## config.mk

```make
export PLATFORM = ihp-sg13g2
export DESIGN_NAME = imem_loader_flat
export DESIGN_NICKNAME = d
export VERILOG_FILES = /design/src/rtl/mips_dbg_pkg.sv /design/src/rtl/imem_loader_if.sv /design/src/rtl/imem_loader_byte_assembler.sv /design/src/rtl/imem_loader.sv /design/src/flat_wrapper.sv
export SDC_FILE = /design/constraint.sdc
export NUM_CORES = 1
export LEC_CHECK = 0
export BUFFER_PORTS_ARGS = -buffer_cell sg13g2_buf_2
export CAP_MARGIN = 20
export CORE_UTILIZATION = 30
export DETAILED_ROUTE_END_ITERATION = 16
export MAX_ROUTING_LAYER = Metal4
export PLACE_DENSITY = 0.47
export SETUP_SLACK_MARGIN = 0.1
export SYNTH_ARGS = -nofsm -noshare
export SYNTH_HDL_FRONTEND = slang
export SYNTH_SLANG_ARGS = --single-unit
```

## constraint.sdc

```tcl
create_clock -name clk -period 2.3 [get_ports clk]
set_input_delay 0.115 -clock clk [delete_from_list [all_inputs] [get_ports clk]]
set_output_delay 0.115 -clock clk [all_outputs]
set_load 0.005 [all_outputs]
```

## src/rtl/mips_dbg_pkg.sv

```systemverilog
// Shared definitions for the debug-port program loader: FSM states and
// frame-format constants.
package mips_dbg_pkg;

  typedef enum logic [2:0] {
    IDLE   = 3'd0,
    LEN_HI = 3'd1,
    LEN_LO = 3'd2,
    DATA   = 3'd3,
    DONE   = 3'd4,
    ERR    = 3'd5
  } state_e;

  localparam int BYTES_PER_WORD = 4;
  localparam int LEN_W          = 16;

endpackage

```

## src/rtl/imem_loader_if.sv

```systemverilog
// Byte-stream input and instruction-memory write port of the loader.
// The loader uses the slave view; the host/debug side uses the master view.
interface imem_loader_if #(
  parameter int ADDR_W = 8,
  parameter int DATA_W = 32
);
  logic [7:0]        in_data;
  logic              in_valid;
  logic              in_ready;
  logic              im_we;
  logic [ADDR_W-1:0] im_addr;
  logic [DATA_W-1:0] im_wdata;

  modport master (
    output in_data, in_valid,
    input  in_ready, im_we, im_addr, im_wdata
  );

  modport slave (
    input  in_data, in_valid,
    output in_ready, im_we, im_addr, im_wdata
  );
endinterface

```

## src/rtl/imem_loader_byte_assembler.sv

```systemverilog
// Packs big-endian bytes into instruction words; word_valid pulses the
// cycle after the last byte of a word was accepted.
module byte_assembler
  import mips_dbg_pkg::*;
#(
  parameter int DATA_W = 32
) (
  input  logic              clk,
  input  logic              rst_n,
  input  logic              clear,
  input  logic              byte_valid,
  input  logic [7:0]        byte_data,
  output logic              last_byte,
  output logic              word_valid,
  output logic [DATA_W-1:0] word
);

  logic [1:0]        idx;
  logic [DATA_W-9:0] sr;

  assign last_byte = (idx == 2'(BYTES_PER_WORD - 1));

  // NOTE: state registers use non-blocking assignment so every flop samples
  // the pre-edge value of its neighbours, independent of statement order.
  always_ff @(posedge clk or negedge rst_n) begin
    if (!rst_n) begin
      idx        <= '0;
      sr         <= '0;
      word_valid <= 1'b0;
      word       <= '0;
    end else begin
      word_valid <= 1'b0;
      if (clear) begin
        idx <= '0;
      end else if (byte_valid) begin
        sr  <= {sr[DATA_W-17:0], byte_data};
        idx <= idx + 2'd1;
        if (last_byte) begin
          word_valid <= 1'b1;
          word       <= {sr, byte_data};
        end
      end
    end
  end

endmodule

```

## src/rtl/imem_loader.sv

```systemverilog
// Loads a length-prefixed program image into instruction memory, holding the
// CPU while loading and pulsing pc_reset once the image is complete.
module imem_loader
  import mips_dbg_pkg::*;
#(
  parameter int ADDR_W = 8,
  parameter int DATA_W = 32
) (
  input  logic          clk,
  input  logic          rst_n,
  input  logic          start,
  imem_loader_if.slave  bus,
  output logic          cpu_hold,
  output logic          pc_reset,
  output logic          load_done,
  output logic          load_err
);

  localparam logic [LEN_W:0] MAX_WORDS = (LEN_W + 1)'(2 ** ADDR_W);

  state_e            state;
  logic [LEN_W-1:0]  cnt;
  logic [ADDR_W-1:0] widx;
  logic [ADDR_W-1:0] addr_q;
  logic              accept;
  logic              last_byte;
  logic              word_valid;
  logic              last_write;
  logic [DATA_W-1:0] word;
  logic [LEN_W-1:0]  len_now;

  assign bus.in_ready = (state == LEN_HI) || (state == LEN_LO) || (state == DATA);
  assign accept       = bus.in_valid && bus.in_ready;
  assign cpu_hold     = bus.in_ready;
  assign pc_reset     = (state == DONE);
  assign len_now      = {cnt[LEN_W-1:8], bus.in_data};

  assign bus.im_we    = word_valid;
  assign bus.im_addr  = addr_q;
  assign bus.im_wdata = word;

  // The word being written is the last one when its address equals N-1.
  assign last_write = word_valid && (LEN_W'(addr_q) == cnt - LEN_W'(1));

  byte_assembler #(.DATA_W(DATA_W)) u_asm (
    .clk        (clk),
    .rst_n      (rst_n),
    .clear      (state == LEN_LO),
    .byte_valid (accept && (state == DATA)),
    .byte_data  (bus.in_data),
    .last_byte  (last_byte),
    .word_valid (word_valid),
    .word       (word)
  );

  always_ff @(posedge clk or negedge rst_n) begin
    if (!rst_n) begin
      state     <= IDLE;
      cnt       <= '0;
      widx      <= '0;
      addr_q    <= '0;
      load_done <= 1'b0;
      load_err  <= 1'b0;
    end else begin
      // Address is captured with the final byte so it lines up with the word.
      if (accept && (state == DATA) && last_byte) begin
        addr_q <= widx;
        widx   <= widx + ADDR_W'(1);
      end

      unique case (state)
        IDLE: begin
          if (start) begin
            state     <= LEN_HI;
            load_done <= 1'b0;
            load_err  <= 1'b0;
          end
        end
        LEN_HI: begin
          if (accept) begin
            cnt[LEN_W-1:8] <= bus.in_data;
            state          <= LEN_LO;
          end
        end
        LEN_LO: begin
          if (accept) begin
            cnt  <= len_now;
            widx <= '0;
            if (len_now == '0) begin
              state     <= DONE;
              load_done <= 1'b1;
            end else if ({1'b0, len_now} > MAX_WORDS) begin
              state    <= ERR;
              load_err <= 1'b1;
            end else begin
              state <= DATA;
            end
          end
        end
        DATA: begin
          if (last_write) begin
            state     <= DONE;
            load_done <= 1'b1;
          end
        end
        DONE, ERR: state <= IDLE;
        default:   state <= IDLE;
      endcase
    end
  end

endmodule

```

## src/flat_wrapper.sv

```systemverilog
// flat-port wrapper written by rule: the top's interface ports become plain ports
module imem_loader_flat import mips_dbg_pkg::*;
#(
  parameter int ADDR_W = 8,
  parameter int DATA_W = 32
)
  (clk, rst_n, start, cpu_hold, pc_reset, load_done, load_err, bus_in_data, bus_in_valid, bus_in_ready, bus_im_we, bus_im_addr, bus_im_wdata);
  imem_loader_if #(.ADDR_W(ADDR_W), .DATA_W(DATA_W)) bus_i ();
  input  logic clk;
  input  logic rst_n;
  input  logic start;
  output logic cpu_hold;
  output logic pc_reset;
  output logic load_done;
  output logic load_err;
  input wire logic [$bits(bus_i.in_data)-1:0] bus_in_data;
  input wire logic [$bits(bus_i.in_valid)-1:0] bus_in_valid;
  output wire logic [$bits(bus_i.in_ready)-1:0] bus_in_ready;
  output wire logic [$bits(bus_i.im_we)-1:0] bus_im_we;
  output wire logic [$bits(bus_i.im_addr)-1:0] bus_im_addr;
  output wire logic [$bits(bus_i.im_wdata)-1:0] bus_im_wdata;
  assign bus_i.in_data = bus_in_data;
  assign bus_i.in_valid = bus_in_valid;
  assign bus_in_ready = bus_i.in_ready;
  assign bus_im_we = bus_i.im_we;
  assign bus_im_addr = bus_i.im_addr;
  assign bus_im_wdata = bus_i.im_wdata;
  imem_loader #(.ADDR_W(ADDR_W), .DATA_W(DATA_W)) u_core (.clk(clk), .rst_n(rst_n), .start(start), .bus(bus_i), .cpu_hold(cpu_hold), .pc_reset(pc_reset), .load_done(load_done), .load_err(load_err));
endmodule
```

==> impl_metrics.py <==
metrics = {
    "clocking": {
        "clkTransAtPathRegs_ns": 0.03,
        "hold_buffers": 0,
        "cts.sinks": 96,
        "cts_resized": 0,
        "post-cts-setup-buffers": 0,
        "cts_tree": "done",
        "h-tree-depth": 4,
        "clock-root-buffer": "buf_8",
        "clock_latency_ns": 0.29,
        "max-clock-path-buffers": 2,
        "cts_buffers": 17,
    },
    "floorplanning": {
        "taps": 0,
        "die_w_um": 193,
        "dieArea_um2": 37200,
        "io_pins": 58,
        "start_util_pct": 30.7,
        "dieHeight_um": 193,
        "core-area_um2": 24400,
        "num_rows": 41,
    },
    "hold_path": {
        "whs_path_depth": 3,
        "min_from": "bus_in_data[1]",
        "holdPathEnd": "u_core.cnt[1]",
        "hp-class": "input port to register",
    },
    "layout": {
        "num_antenna_cells": 0,
        "mostFrequentLayoutCells": "96 x dfrbpq_1, 82 x mux2_1, 62 x buf_2",
        "mostFrequentLayoutCell": "dfrbpq_1",
        "drive_gt1_share_pct": 21.1,
        "final_util_pct": 36.4,
        "fin_nets": 417,
        "fill_cells": 1512,
        "area_growth_pct": 18.5,
    },
    "grt": {
        "grt-ovfl-total": 0,
        "use_metal3_pct": 7.71,
        "grt_use_metal4_pct": 0.0839,
        "antenna_found_initial": 0,
        "grt_pass1_vias": 2750,
        "grt.metal2_usage_pct": 11.1,
        "grt_use_total_pct": 6.43,
        "top_usage_layer": "Metal2",
        "grt_pass1_wl_um": 19000,
        "grt_max_degree": 17,
    },
    "setup_path": {
        "cpLargestDelayFamily": "buffers and inverters",
        "crit_slowest_cell": "nand4_1",
        "critPathMaxStageDelay_ns": 0.32,
        "critPathMostFrequentCell": "buf_2",
        "critical_path_buf_inv_count": 3,
        "crit_path_start_kind": "register",
        "path_cells": "nor2b_1 > nand4_1 > buf_2 > buf_2 > buf_1 > mux2_1",
        "required_ns": 2.48,
        "path_class": "register to register",
        "r2r-start": "u_core.state[1]",
        "r2r_slack_ns": 0.80,
        "arrival_ns": 1.68,
        "end_kind": "register",
        "crit_path_max_fanout": 8,
        "critical_path.reg2reg.endpoint": "u_core.u_asm.word[15]",
        "r2r_cells": 6,
    },
    "sta": {
        "hold_violations": 0,
        "setup_viol": 0,
        "worstMarginPinSlew_ns": 0.390,
        "slew_violations": 0,
        "clock.fmax_ghz": 0.667,
        "finalWorstPathRequiredPeriod_ns": 1.50,
        "drv_fanout": 1,
        "max-slew-margin-rel_pct": 84.5,
        "timing.final.crit_share_pct": 65.2,
        "tns_ns": 0,
        "rsz0062_at_grt": "false",
        "fin_skew_ns": 0.00359,
    },
    "routing": {
        "dr.first_iter.drc_count": 107,
        "vias": 2479,
        "ant_nets": 0,
        "drt-total-wl_um": 12300,
        "wl_per_cell_um": 30.4,
        "dr.pass1.iters": 4,
        "routed_via_density": 6.15,
        "drc": 0,
    },
    "logic_synthesis": {
        "yosysUniqueCellTypes": 30,
        "synthFlopType": "dfrbpq_1",
        "syn_area_per_cell_um2": 24.2,
        "synth.net_count": 321,
        "seq_area_frac_synth_pct": 62.8,
        "ys_ff_latch": 96,
        "netlist_area_um2": 7490,
        "yosysWarnings": 1,
        "netlist_instances": 309,
    },
    "pwr": {
        "vdd_ir_drop_max_v": 0.00422,
        "leakagePower_nw": 1030,
        "p_per_area_nw_per_um2": 599,
    },
    "status": {
        "violations": "fanout limit",
        "status": "finished with violations",
    },
    "placed_design": {
        "port-buffer-count": 57,
        "place_congestion": 0.578,
        "hpwl_um": 9370,
    },
    "run": {
        "drv_cap": 0,
    },
}
-- registers in the layout (all words and copies together) (netlist names) --
register / count
u_core.widx: 8
u_core.load_done: 1
u_core.state: 3
u_core.bus.im_addr: 8
u_core.u_asm.idx: 2
u_core.u_asm.word: 32
u_core.load_err: 1
u_core.u_asm.sr: 24
u_core.u_asm.word_valid: 1
u_core.cnt: 16
-- worst min-delay path: stages --
cell,delay [ns]
buf_2,0.09
nand2_1,0.04
o21ai_1,0.06
-- final cells by class --
type	count	area (um2)	area share, %
Inverter	9	49.0	0.552
Sequential cell	96	4700	53.0
Clock buffer	17	749	8.45
Timing Repair Buffer	90	766	8.63
Multi-Input combinational cell	191	2610	29.4
-- report_power, final --
group,switching [W],internal (W),total (W)
Sequential,0.000203,0.00288,0.00308
Clock,0.000479,0.00104,0.00152
Combinational,0.000291,0.000427,0.000717
Total,0.000973,0.00434,0.00532
-- layer usage --
layer	vias up	routed length (um)	share of wire (%)
Metal5	-	0	0
Metal3	18	5690	46
Metal4	0	133	1.1
Metal2	1103	6440	53
Metal1	1358	-	-
-- cell usage after synthesis (2+ instances only) --
library cell | instances | area (um2)
xnor2_1 | 4 | 58.1
nor2b_1 | 5 | 45.4
nor2_1 | 19 | 138
o21ai_1 | 8 | 72.6
nor3_1 | 4 | 36.3
buf_2 | 3 | 27.2
buf_4 | 2 | 29.0
nand3b_1 | 3 | 38.1
nand2_1 | 13 | 94.3
a21o_1 | 3 | 38.1
xor2_1 | 8 | 116
nor3_2 | 2 | 32.7
a21oi_1 | 7 | 63.5
nand4_1 | 4 | 43.5
inv_1 | 9 | 49.0
and2_1 | 5 | 45.4
nand3_1 | 4 | 36.3
buf_1 | 7 | 50.8
nor4_1 | 6 | 65.3
a221oi_1 | 4 | 58.1
nor4_2 | 2 | 43.5
mux2_1 | 82 | 1490
nand2b_1 | 2 | 18.1
nor2_2 | 2 | 21.8
dfrbpq_1 | 96 | 4700
-- how the worst max path moves through the flow --
| stage | to | slack (ns) | startpoint | cells after the start |
|---|---|---|---|---|
| 2_1_floorplan | u_core.state[1] | 1.02 | u_core.cnt[0] | 6 |
| 3_3_place_gp | u_core.u_asm.word[29] | 0.80 | u_core.state[1] | 6 |
| 3_5_place_dp | u_core.u_asm.word[15] | 0.75 | u_core.state[1] | 6 |
| 4_1_cts | u_core.u_asm.word[23] | 0.75 | u_core.state[1] | 6 |
| 5_1_grt | u_core.u_asm.word[13] | 0.63 | u_core.state[1] | 6 |
| 6_report | u_core.u_asm.word[15] | 0.80 | u_core.state[1] | 6 |
-- logic make-up (layout without fill, tap and decap cells) --
group,after synthesis,count (layout),synth area share [%]
DFF,96,96,62.8
buffers and inverters,22,116,2.40
xor gates and xnor gates,12,12,2.33
and+or+nand+nor,74,74,9.35
AOI/OAI and AO/OA,23,23,3.25
muxes,82,82,19.9
-- stage by stage --
stage	total power, W	hold slack [ns]	setup slack (ns)	cell area (um2)	cells
after global placement	0.00383	0.281	0.802	8120	386
after detailed placement	0.00383	0.282	0.752	8120	386
after floorplan	0.00359	0.211	1.02	7490	309
final	0.00532	0.0527	0.801	8870	403
after CTS	0.00537	0.0438	0.746	8870	403
after global routing	0.00554	0.0406	0.634	8870	403
No activity file was read; power rests on OpenSTA's default activity.
